==> config.mk <==
export PLATFORM = asap7
export DESIGN_NAME = piano_note_scheduler
export DESIGN_NICKNAME = d
export VERILOG_FILES = /design/src/rtl/piano_note_scheduler.sv
export SDC_FILE = /design/constraint.sdc
export NUM_CORES = 1
export LEC_CHECK = 0
export BUFFER_PORTS_ARGS = -buffer_cell BUFx4_ASAP7_75t_R
export CAP_MARGIN = 20
export CORE_MARGIN = 0.5
export CORE_UTILIZATION = 65
export CORNER = TC
export CTS_BUF_LIST = BUFx8_ASAP7_75t_R
export DETAILED_ROUTE_END_ITERATION = 16
export PLACE_DENSITY = 0.88
export SETUP_SLACK_MARGIN = 5.0
export SLEW_MARGIN = 20
export SYNTH_ARGS = -nofsm -noshare
export SYNTH_HDL_FRONTEND = slang
export SYNTH_SLANG_ARGS = --single-unit
==> constraint.sdc <==
# times in ps, capacitances in fF
create_clock -name iFpgaClock -period 1430 [get_ports iFpgaClock]
set_input_delay 214.5 -clock iFpgaClock [delete_from_list [all_inputs] [get_ports iFpgaClock]]
set_output_delay 214.5 -clock iFpgaClock [all_outputs]
set_load 2 [all_outputs]
==> src/rtl/piano_note_scheduler.sv <==
// rtl/piano_note_scheduler.sv - timed note FIFO that plays 8-bit piano commands for programmed tick counts
// Each note is followed by a fixed silent gap; iStop flushes and silences.
module piano_note_scheduler #(
   parameter int CLK_HZ     = 100_000_000,
   parameter int TICK_HZ    = 1000,
   parameter int FIFO_DEPTH = 8,
   parameter int GAP_MS     = 20
) (
   input  logic                          iFpgaClock,
   input  logic                          iCpuReset,
   input  logic                          iCmdWrite,
   input  logic [23:0]                   iCmdData,
   input  logic                          iStop,
   output logic [7:0]                    oPianoCommand,
   output logic                          oPianoWrite,
   output logic                          oBusy,
   output logic                          oEmpty,
   output logic                          oFull,
   output logic [$clog2(FIFO_DEPTH):0]   oCount,
   output logic                          oOverflow
);

   localparam int DIV = CLK_HZ / TICK_HZ;
   localparam int AW  = $clog2(FIFO_DEPTH);
   localparam int PW  = $clog2(DIV);

   localparam logic [PW-1:0] PRE_MAX  = PW'(DIV - 1);
   localparam logic [15:0]   GAP_LOAD = 16'(GAP_MS);
   localparam logic [AW:0]   CNT_FULL = (AW+1)'(FIFO_DEPTH);
   localparam logic [AW:0]   CNT_ONE  = (AW+1)'(1);

   localparam logic [1:0] S_IDLE = 2'd0;
   localparam logic [1:0] S_LOAD = 2'd1;
   localparam logic [1:0] S_PLAY = 2'd2;
   localparam logic [1:0] S_GAP  = 2'd3;

   logic [23:0]   r_mem [FIFO_DEPTH];
   logic [AW-1:0] r_wr_ptr;
   logic [AW-1:0] r_rd_ptr;
   logic [AW:0]   r_count;
   logic          r_overflow;
   logic [1:0]    r_state;
   logic [PW-1:0] r_presc;
   logic [15:0]   r_remaining;
   logic [15:0]   r_gap;
   logic [23:0]   r_entry;
   logic [7:0]    r_cmd;
   logic          r_write;

   logic w_empty;
   logic w_full;
   logic w_tick;
   logic w_push;
   logic w_note_end;
   logic w_gap_done;
   logic w_pop;

   assign w_empty    = (r_count == '0);
   assign w_full     = (r_count == CNT_FULL);
   assign w_tick     = (r_presc == PRE_MAX);
   assign w_push     = iCmdWrite & ~w_full & ~iStop;
   assign w_note_end = (r_state == S_PLAY) & w_tick & (r_remaining == 16'd1);
   assign w_gap_done = (r_state == S_GAP) & (r_gap == 16'd0);
   // A pop only happens where the FSM is ready to accept the next entry.
   assign w_pop      = ~iStop & ~w_empty &
                       ((r_state == S_IDLE) | (w_note_end & (GAP_MS == 0)) | w_gap_done);

   always_ff @(posedge iFpgaClock) begin
      if (w_push) begin
         r_mem[r_wr_ptr] <= iCmdData;
      end
   end

   always_ff @(posedge iFpgaClock or negedge iCpuReset) begin
      if (!iCpuReset) begin
         r_wr_ptr    <= '0;
         r_rd_ptr    <= '0;
         r_count     <= '0;
         r_overflow  <= 1'b0;
         r_state     <= S_IDLE;
         r_presc     <= '0;
         r_remaining <= '0;
         r_gap       <= '0;
         r_entry     <= '0;
         r_cmd       <= '0;
         r_write     <= 1'b0;
      end else begin
         r_write <= 1'b0;
         if (iStop) begin
            r_wr_ptr    <= '0;
            r_rd_ptr    <= '0;
            r_count     <= '0;
            r_overflow  <= 1'b0;
            r_state     <= S_IDLE;
            r_presc     <= '0;
            r_remaining <= '0;
            r_gap       <= '0;
            r_cmd       <= '0;
            r_write     <= (r_cmd != 8'd0);
         end else begin
            if (w_push) begin
               r_wr_ptr <= r_wr_ptr + AW'(1);
            end
            if (iCmdWrite && w_full) begin
               r_overflow <= 1'b1;
            end
            if (w_pop) begin
               r_rd_ptr <= r_rd_ptr + AW'(1);
               r_entry  <= r_mem[r_rd_ptr];
            end
            if (w_push && !w_pop) begin
               r_count <= r_count + CNT_ONE;
            end else if (!w_push && w_pop) begin
               r_count <= r_count - CNT_ONE;
            end

            r_presc <= w_tick ? '0 : r_presc + PW'(1);

            case (r_state)
               S_IDLE: begin
                  if (w_pop) begin
                     r_state <= S_LOAD;
                  end
               end
               S_LOAD: begin
                  if (r_entry[15:0] == 16'd0) begin
                     r_state <= S_IDLE;
                  end else begin
                     r_cmd       <= r_entry[23:16];
                     r_write     <= 1'b1;
                     r_remaining <= r_entry[15:0];
                     r_presc     <= '0;
                     r_state     <= S_PLAY;
                  end
               end
               S_PLAY: begin
                  if (w_tick) begin
                     r_remaining <= r_remaining - 16'd1;
                  end
                  if (w_note_end) begin
                     if (GAP_MS > 0) begin
                        r_cmd   <= 8'd0;
                        r_write <= 1'b1;
                        r_gap   <= GAP_LOAD;
                        r_presc <= '0;
                        r_state <= S_GAP;
                     end else if (w_pop) begin
                        r_state <= S_LOAD;
                     end else begin
                        r_cmd   <= 8'd0;
                        r_write <= 1'b1;
                        r_state <= S_IDLE;
                     end
                  end
               end
               default: begin
                  // Gap counter sits at zero for one cycle while the exit decision is made.
                  if (w_gap_done) begin
                     r_state <= w_pop ? S_LOAD : S_IDLE;
                  end else if (w_tick) begin
                     r_gap <= r_gap - 16'd1;
                  end
               end
            endcase
         end
      end
   end

   assign oPianoCommand = r_cmd;
   assign oPianoWrite   = r_write;
   assign oBusy         = (r_state != S_IDLE);
   assign oEmpty        = w_empty;
   assign oFull         = w_full;
   assign oCount        = r_count;
   assign oOverflow     = r_overflow;

endmodule

==> results of run 1 <==
-- where the power goes --
group          total [mW]  switching [mW]  internal [mW]
combinational       0.375           0.173          0.202
clock               0.184          0.0839          0.100
sequential          0.428          0.0689          0.359
total               0.987           0.326          0.661
-- worst paths after layout --
kind                                        from               endpoint  cells after the start  slack (ps)
max in group asynchronous              iCpuReset   r_gap[9]$_DFFE_PN0P_                      1        1180
min reg2reg                r_gap[15]$_DFFE_PN0P_  r_gap[15]$_DFFE_PN0P_                      1          57
min in group asynchronous              iCpuReset   r_presc[7]$_DFF_PN0_                      1         158
max reg2reg                 r_gap[1]$_DFFE_PN0P_  oCount[2]$_DFFE_PN0P_                     11         890
min                        r_gap[15]$_DFFE_PN0P_  r_gap[15]$_DFFE_PN0P_                      1          57
max                                        iStop  oCount[2]$_DFFE_PN0P_                     12         791
-- per-stage QoR --
| stage | std cells | hold slack [ps] |
|---|---|---|
| final | 1767 | 57.4 |
| after global routing | 1767 | 59.7 |
| after CTS | 1763 | 57.2 |
| after detailed placement | 1701 | 56.8 |
| after global placement | 1701 | 56.9 |
| after floorplan | 1624 | 54.8 |
-- state kept, by name (all words and copies together) (netlist names) --
| register | count |
|---|---|
| r_gap | 16 |
| r_remaining | 16 |
| r_entry | 24 |
| oCount | 4 |
| r_wr_ptr | 3 |
| oPianoCommand | 8 |
| oOverflow | 1 |
| oPianoWrite | 1 |
| r_rd_ptr | 3 |
| r_presc | 17 |
| r_state | 2 |
| r_mem | 192 |
-- per-layer routing --
layer / global-route usage, % / vias to the layer above / routed length [um]
M1: - / 5199 / -
M2: 30.8 / 7167 / 1270
M3: 26.1 / 848 / 1760
M4: 2.51 / 87 / 431
M5: 2.46 / 0 / 83
M6: 0 / 0 / 0
M7: 0 / - / 0
-- layout make-up --
| type | count | area [um^2] | share of cell area (%) |
|---|---|---|---|
| Clock buffer | 41 | 7.17 | 3.34 |
| Clock inverter | 21 | 1.08 | 0.502 |
| Inverter | 159 | 6.95 | 3.24 |
| Multi-Input combinational cell | 977 | 92.7 | 43.1 |
| Sequential cell | 287 | 92.0 | 42.8 |
| Tap cell | 128 | 3.73 | 1.74 |
| Tie cell | 95 | 4.16 | 1.93 |
| Timing Repair Buffer | 59 | 7.00 | 3.26 |
-- synth_stat cells, types with 6 or more instances --
cell type	count
AO21x1	254
OR2x2	9
AO32x1	10
AND4x1	14
OR4x1	7
OA21x2	22
AOI21x1	21
AND2x2	31
NOR2x1	198
XNOR2x2	9
DFFASRHQNx1	95
OA211x2	97
AND5x1	6
INVx1	159
OR3x1	58
OAI21x1	15
BUFx2	104
AND3x1	79
NAND2x1	120
DFFHQNx1	192
-- cells by family after synthesis --
kind of cell,synth area share (%)
AO/OA/AOI/OAI,21.9
adder cells (fa/ha/maj),0.102
flip-flops,46.1
buffers and inverters,7.38
AND/OR/NAND/NOR,23.6
XOR/XNOR,0.885
other,0.0219
==> impl_results.md, run 1 <==
* Status: finished, final reports clean
* Worst IR drop on VDD at 0.00138 V
* Synth area leaders: DFFHQNx1, DFFASRHQNx1, AO21x1, NOR2x1, OA211x2
* HP Class: flip-flop to flip-flop
* Area share of the largest cell type after synthesis at 28.1%
* CTS root buf: BUFx8
* Main flop type after synthesis: DFFHQNx1
* Ratio of cells with drive above 1 in the final layout at 17.0%
* Avg Synthesized Cell Area at 0.130 um^2
* PD cells at 4590 nW/um^2
* Family with the most delay on the worst path: simple AND/OR/NAND/NOR gates
* Commonest non-fill, non-tap cells in the layout: AO21x1, NOR2x1, DFFHQNx1
* Vias per cell at 7.53
* Most frequent CP cell: OA21x2
* Maximum clock rate at 1.57 GHz
* Total Wirelength at 3.55 mm
* WS Path Type: input pin to flip-flop
* Place WS at 709 ps
* Design area at 215 um^2
* Antenna viol nets, final at 0
* Fin. Hold Viols at 0
* Largest net degree at the start of global routing at 172
* # clock sinks at 287
* Critical path endpoint category: flip-flop
* Site Rows at 64
* TritonCTS Buffers at 35
* Synthesis-to-layout area growth at 7.69%
* RSZ-0062 raised after global routing: no
* CP peak stage delay at 72 ps
* Vias in the first global route at 11945
* Post-synthesis sequential area ratio at 46.1%
* Skew final at 6.53 ps
* Tot GR Track Use at 12.7%
* Syn Std Cell Area at 199 um^2
* Grt ovf at 0
* Worst-Skew Late Latency at 82 ps
* LEAKAGE at 169 nW
* Fillers at 1459
* Drt wl/cell at 2.01 um
* Startpoint type of the worst setup path: input pin
* Clk buf depth at 3
* Worst Slack Setup Final at 791 ps
* # Post-CTS Setup Buffers at 0
* Min cycle time layout at 639 ps
* Commonest non-fill, non-tap cell in the layout: AO21x1
* Die Area at 343 um^2
* # diodes at 0
* Max-Cap Viols at 0
* Util after Layout at 71.3%
* First DRT Iteration DRCs at 364
* Design Power at 987 uW
* Total iterations of the first detailed-routing run at 4
* Post-synth cell types at 34
* Chip Height at 18.5 um
* Clock-pin slew on the worst setup and hold paths at 15 ps
* Max Slew Vio Count at 0
* Critical path's slowest cell: OA21x2
* Fin nets at 1643
* Gpl congestion at 0.569
* Fin crit share at 44.7%
* Worst path bufs/invs at 2
* Starting Density at 66.2%
* Slew @ Worst Pin at 282 ps
* Synthesized flop and latch total at 287
* Synthesis warning total at 1
* DP Wirelength at 2.11 mm
* Ports at 45
* Worst-path maximum fanout at 30
* Die Width at 18.5 um
* Cells after Synth at 1530
* Slew headroom at 11.7%
* Remaining DRCs at 0
* First-pass GRT wire length at 5.75 mm
* Arr. time, crit path at 700 ps
* Hold Buf Count CTS at 0
* FFs w/ async S/R, synth at 33.1%
* Setup tns final at 0 ps
* Buffers on Ports at 44
* WP data required at 1491 ps
* Cell Area, Placed at 205 um^2
* Final Setup Violations at 0
* Via count at 13301
* PostCTS Resize Cnt at 0
* Critical-path cell list: BUFx4 > INVx1 > OA21x2 > OA21x2 > NAND2x1 > NAND2x1 > FAx1 > OR2x2 > AO21x1 > OA21x2 > XNOR2x2 > AND2x2
* CTS tree: built
* CTS H-tree depth at 2
* Yosys top cell by area: DFFHQNx1
* Core Footprint at 301 um^2
Power figures use the tool's default switching activity.
==> run 2: changes to the inputs <==
--- a/config.mk
+++ b/config.mk
@@ -8,11 +8,11 @@
 export BUFFER_PORTS_ARGS = -buffer_cell BUFx4_ASAP7_75t_R
 export CAP_MARGIN = 20
 export CORE_MARGIN = 0.5
-export CORE_UTILIZATION = 65
+export CORE_UTILIZATION = 64
 export CORNER = TC
 export CTS_BUF_LIST = BUFx8_ASAP7_75t_R
 export DETAILED_ROUTE_END_ITERATION = 16
-export PLACE_DENSITY = 0.88
+export PLACE_DENSITY = 0.87
 export SETUP_SLACK_MARGIN = 5.0
 export SLEW_MARGIN = 20
 export SYNTH_ARGS = -nofsm -noshare
==> constraint.sdc (replaced) <==
# times in ps, capacitances in fF
create_clock -name iFpgaClock -period 615 [get_ports iFpgaClock]
set_input_delay 92.25 -clock iFpgaClock [delete_from_list [all_inputs] [get_ports iFpgaClock]]
set_output_delay 92.25 -clock iFpgaClock [all_outputs]
set_load 2 [all_outputs]
==> run 2 against run 1 <==
Clock skew is 0.87 ps lower. Combinational power is 130% higher. Sequential power is 130% higher. Final area is 0.58% higher. First-iteration DRC count is 18% higher. Largest cell class unchanged.
==> impl_results.md, run 2 (synthesis gave the netlist of run 1 again) <==
* Total Wirelength at 3.58 mm
* Commonest non-fill, non-tap cell in the layout: AO21x1
* Skew final at 5.66 ps
* Commonest non-fill, non-tap cells in the layout: AO21x1, NOR2x1, DFFHQNx1
* DP Wirelength at 2.19 mm
* Synthesis-to-layout area growth at 8.31%
* GRT Max-Usage Layer: M2
* Antenna viol nets, final at 0
* Critical-path cell list: INVx1 > NAND2x1 > OR4x1 > OR4x1 > AOI22x1 > AND3x1 > OA21x2
* Largest net degree at the start of global routing at 96
* Worst IR drop on VDD at 0.00385 V
* # clock sinks at 287
* TritonCTS Buffers at 35
* Die Area at 348 um^2
* Fin. Hold Viols at 0
* First-pass GRT wire length at 5.75 mm
* Tot GR Track Use at 12.6%
* # diodes at 0
* Die Width at 18.7 um
* LEAKAGE at 169 nW
* M2 usage at 30.9%
* Via count at 13301
* Arr. time, crit path at 566 ps
* PostCTS Resize Cnt at 0
* Slew @ Worst Pin at 195 ps
* RSZ-0062 raised after global routing: no
* M4 usage in global routing at 2.25%
* HP Class: input pin to asynchronous set/reset pin
* WS Path Type: flip-flop to flip-flop
* Core Footprint at 309 um^2
* Startpoint type of the worst setup path: flip-flop
* Fin crit share at 82.1%
* CTS root buf: BUFx8
* Worst Slack Setup Final at 110 ps
* Most frequent CP cell: OR4x1
* Max reg flops at 192
* Starting Density at 64.5%
* CP peak stage delay at 108 ps
* CTS H-tree depth at 2
* Place WS at 116 ps
* Min cycle time layout at 505 ps
* Status: finished, final reports clean
* WP data required at 677 ps
* Worst reg2reg setup slack at 110 ps
* # Post-CTS Setup Buffers at 0
* Worst-path maximum fanout at 20
* Critical path endpoint category: flip-flop
* Worst-Skew Late Latency at 81 ps
* Clock-pin slew on the worst setup and hold paths at 16 ps
* Drt wl/cell at 2.01 um
* Buffers on Ports at 44
* Total iterations of the first detailed-routing run at 4
* Max-Cap Viols at 0
* Setup tns final at 0 ps
* Largest registers: r_mem x192, r_entry x24, r_presc x17
* Gpl congestion at 0.567
* Grt ovf at 0
* Most flops, register: r_mem
* CTS tree: built
* Fin nets at 1650
* Max Slew Vio Count at 0
* Site Rows at 65
* Worst reg2reg path depth at 7
* PD cells at 10800 nW/um^2
* Critical path's slowest cell: AOI22x1
* Vias in the first global route at 11832
* Vias per cell at 7.48
* Chip Height at 18.7 um
* Clk buf depth at 3
* Maximum clock rate at 1.98 GHz
* Final Setup Violations at 0
* Ports at 45
* Slew headroom at 39.1%
* M3 usage at 26.4%
* First DRT Iteration DRCs at 431
* Remaining DRCs at 0
* Design Power at 2.32 mW
* Hold Buf Count CTS at 0
* Ratio of cells with drive above 1 in the final layout at 17.7%
-- run 2: changes by cell type in the layout (fill, tap and decap cells not counted), sizes merged --
| cell | change |
|---|---|
| BUF | +12 |
| INV | -3 |
-- run 2: final timing paths --
kind | from | endpoint
min in group iFpgaClock | iStop | r_remaining[0]$_DFFE_PN0P_
max in group asynchronous | iCpuReset | r_entry[12]$_DFFE_PN0P_
setup / recovery | r_state[1]$_DFFE_PN0P_ | r_gap[11]$_DFFE_PN0P_
hold reg to reg | r_gap[15]$_DFFE_PN0P_ | r_gap[15]$_DFFE_PN0P_
setup reg to reg | r_state[1]$_DFFE_PN0P_ | r_gap[11]$_DFFE_PN0P_
hold / removal | iCpuReset | r_presc[15]$_DFF_PN0_
-- run 2: final cells by class --
type	count	area [um^2]
repair buffers	66	7.41
flip-flops and latches	287	92.0
inverters	159	6.95
multi-input cells	977	92.7
well taps	130	3.79
clock inverters	18	0.977
clock buffers	46	8.05
tie cells	95	4.16
fillers	1536	93.0
-- run 2: critical path: cells and delay by family, from the launching register on --
kind	cells	cell delay, ps
and+or+nand+nor	4	220
AOI/OAI and AO/OA	2	130
DFF	1	86
buffers and inverters	1	43
-- run 2: metrics by stage --
step | hold slack, ps | instances | area [um^2] | utilization [%]
2_1_floorplan | 54.8 | 1624 | 204 | -
3_3_place_gp | 56.9 | 1712 | 206 | 66.7
3_5_place_dp | 58.6 | 1712 | 206 | 66.7
4_1_cts | 38.5 | 1776 | 215 | 69.6
5_1_grt | 7.85 | 1778 | 216 | 69.9
6_report | 11.0 | 1778 | 216 | 69.9
-- run 2: layer usage --
metal	wire, um	part of all wire, %
M6	0	0
M7	0	0
M3	1830	51
M2	1310	37
M5	53	1.5
M4	384	11
-- run 2: where the power goes --
part / switching (mW) / internal (mW) / total [mW]
clock network: 0.198 / 0.259 / 0.457
registers: 0.160 / 0.834 / 0.994
logic: 0.404 / 0.468 / 0.872
total: 0.762 / 1.56 / 2.32
==> run 3: changes to the inputs <==
--- a/config.mk
+++ b/config.mk
@@ -8,11 +8,11 @@
 export BUFFER_PORTS_ARGS = -buffer_cell BUFx4_ASAP7_75t_R
 export CAP_MARGIN = 20
 export CORE_MARGIN = 0.5
-export CORE_UTILIZATION = 64
+export CORE_UTILIZATION = 58
 export CORNER = TC
 export CTS_BUF_LIST = BUFx8_ASAP7_75t_R
 export DETAILED_ROUTE_END_ITERATION = 16
-export PLACE_DENSITY = 0.87
+export PLACE_DENSITY = 0.83
 export SETUP_SLACK_MARGIN = 5.0
 export SLEW_MARGIN = 20
 export SYNTH_ARGS = -nofsm -noshare
==> constraint.sdc (replaced) <==
# times in ps, capacitances in fF
create_clock -name iFpgaClock -period 450 [get_ports iFpgaClock]
set_input_delay 67.5 -clock iFpgaClock [delete_from_list [all_inputs] [get_ports iFpgaClock]]
set_output_delay 67.5 -clock iFpgaClock [all_outputs]
set_load 2 [all_outputs]
==> run 3 against run 2 <==
Clock-buffer cell count decreased by 1. Sequential power increased by 37%. Worst hold slack got worse by 6.6 ps. Highest routed layer unchanged. Total power increased by 37%. Die area increased by 9.8%. Worst setup slack got worse by 73 ps. Core utilization decreased by 5.6 points. Critical path depth increased by 4. Maximum frequency increased by 22%. Largest cell class unchanged.
==> impl_results.md, run 3 (synthesis gave the netlist of run 1 again) <==
* Status: finished, final reports clean
* DP Wirelength at 2.24 mm
* Min cycle time layout at 413 ps
* CP peak stage delay at 81 ps
* Via count at 13310
* Commonest non-fill, non-tap cell in the layout: AO21x1
* Sw frac at 32.9%
* Logic pwr share at 37.8%
* Slew headroom at 49.3%
* Critical Path Start: r_gap[1]$_DFFE_PN0P_
* Startpoint type of the worst setup path: flip-flop
* Remaining DRCs at 0
* Maximum clock rate at 2.42 GHz
* Ports at 45
* Fin. Hold Viols at 0
* Grt ovf at 0
* Total iterations of the first detailed-routing run at 6
* RSZ-0062 raised after global routing: no
* Largest registers: r_mem x192, r_entry x24, r_presc x17
* FF-to-FF Start: r_gap[1]$_DFFE_PN0P_
* Antenna viol nets, final at 0
* Worst path bufs/invs at 0
* Fillers at 1654
* Critical-path cell list: AND5x2 > AND5x2 > OA22x2 > NAND2x1 > NAND2x1 > FAx1 > OR2x2 > AO21x1 > OA21x2 > XNOR2x2 > AND2x2
* Clock-pin slew on the worst setup and hold paths at 15 ps
* Commonest non-fill, non-tap cells in the layout: AO21x1, NOR2x1, DFFHQNx1
* Die Width at 19.5 um
* Arr. time, crit path at 474 ps
* Skew final at 6.62 ps
* Reg-to-reg endpoint: oCount[2]$_DFFE_PN0P_
* Worst IR drop on VDD at 0.00402 V
* Internal Power at 2.14 mW
* Worst reg2reg path depth at 11
* Vias in the first global route at 12048
* Multi-input gate area at 93.0 um^2
* WS Path Type: flip-flop to flip-flop
* Slew @ Worst Pin at 162 ps
* # diodes at 0
* LEAKAGE at 172 nW
* Worst reg2reg setup slack at 37 ps
* # Post-CTS Setup Buffers at 0
* WP data required at 511 ps
* First DRT Iteration DRCs at 368
* PD cells at 14600 nW/um^2
* Fin nets at 1663
* TritonCTS Buffers at 36
* Register area at 92.0 um^2
* Worst-Skew Late Latency at 83 ps
* Drt wl/cell at 2.01 um
* Most flops, register: r_mem
* PostCTS Resize Cnt at 0
* Ratio of cells with drive above 1 in the final layout at 18.2%
* Hold Buf Count CTS at 0
* Psw at 1.05 mW
* Total Wirelength at 3.61 mm
* CTS H-tree depth at 2
* # clock sinks at 287
* Family with the most delay on the worst path: simple AND/OR/NAND/NOR gates
* First-pass GRT wire length at 5.79 mm
* Max-Cap Viols at 0
* Clock share of power at 19.6%
* Sequential power share at 42.7%
* Max Slew Vio Count at 0
* Starting Density at 58.8%
* Critical path depth at 11
* CTS root buf: BUFx8
* Site Rows at 68
* Vias per cell at 7.41
* Hold Slack at 4.40 ps
* Tot GR Track Use at 11.3%
* Critical path's slowest cell: DFFASRHQNx1
* CTS tree: built
* Final Setup Violations at 0
* Setup tns final at 0 ps
* Largest net degree at the start of global routing at 96
* Clk buf depth at 3
* Fin crit share at 91.8%
* Chip Height at 19.5 um
* Worst-path maximum fanout at 9
* Core Footprint at 339 um^2
* HP Class: input pin to asynchronous set/reset pin
* Max reg flops at 192
* Critical path endpoint category: flip-flop
* Buffers on Ports at 44
* Synthesis-to-layout area growth at 9.34%
* Die Area at 382 um^2
* Gpl congestion at 0.555
run 3: cell types whose count changed in the layout (fill, tap and decap cells not counted), moves of 2 or more:
cell	change
BUFx6f	+7
INVx1	+3
AND5x1	-2
AND5x2	+2
BUFx3	+4
run 3: cell type report:
cell class / count / share of cell area (%)
multi-input combinational: 977 / 42.7
sequential: 287 / 42.2
timing repair buffer: 78 / 4.01
clock buffer: 45 / 3.61
inverter: 159 / 3.19
tie: 95 / 1.91
tap: 136 / 1.82
clock inverter: 20 / 0.615
run 3: power groups by stage:
stage	clock, mW	sequential, mW	combinational [mW]
after detailed placement	0	1.38	1.19
final	0.623	1.36	1.20
after global placement	0	1.37	1.17
after floorplan	0	1.34	1.07
after global routing	0.652	1.38	1.26
after CTS	0.626	1.36	1.20
run 3: worst max-delay path by stage:
stage | slack (ps) | to
after floorplan | 7 | oCount[2]$_DFFE_PN0P_
after global placement | 50 | oCount[2]$_DFFE_PN0P_
after detailed placement | 45 | oCount[2]$_DFFE_PN0P_
after CTS | 40 | oCount[2]$_DFFE_PN0P_
after global routing | 26 | oCount[2]$_DFFE_PN0P_
final | 37 | oCount[2]$_DFFE_PN0P_
run 3: metrics by stage:
| stage | utilization [%] | worst slack [ps] | total power [mW] | std cells | area (um^2) |
|---|---|---|---|---|---|
| global route | 64.3 | 25.6 | 3.29 | 1797 | 218 |
| floorplan | - | 7.29 | 2.42 | 1624 | 204 |
| CTS | 64.1 | 39.7 | 3.18 | 1794 | 217 |
| detailed placement | 61.3 | 45.2 | 2.57 | 1729 | 208 |
| finish | 64.3 | 36.7 | 3.19 | 1797 | 218 |
| global placement | 61.3 | 49.8 | 2.55 | 1729 | 208 |
run 3: metal layers:
metal | wire length, um | track usage (%) | vias up
M7 | 0 | 0 | -
M6 | 0 | 0 | 0
M5 | 66 | 1.84 | 0
M4 | 383 | 2.06 | 72
M3 | 1820 | 23.8 | 766
M2 | 1340 | 27.6 | 7231
M1 | - | - | 5241
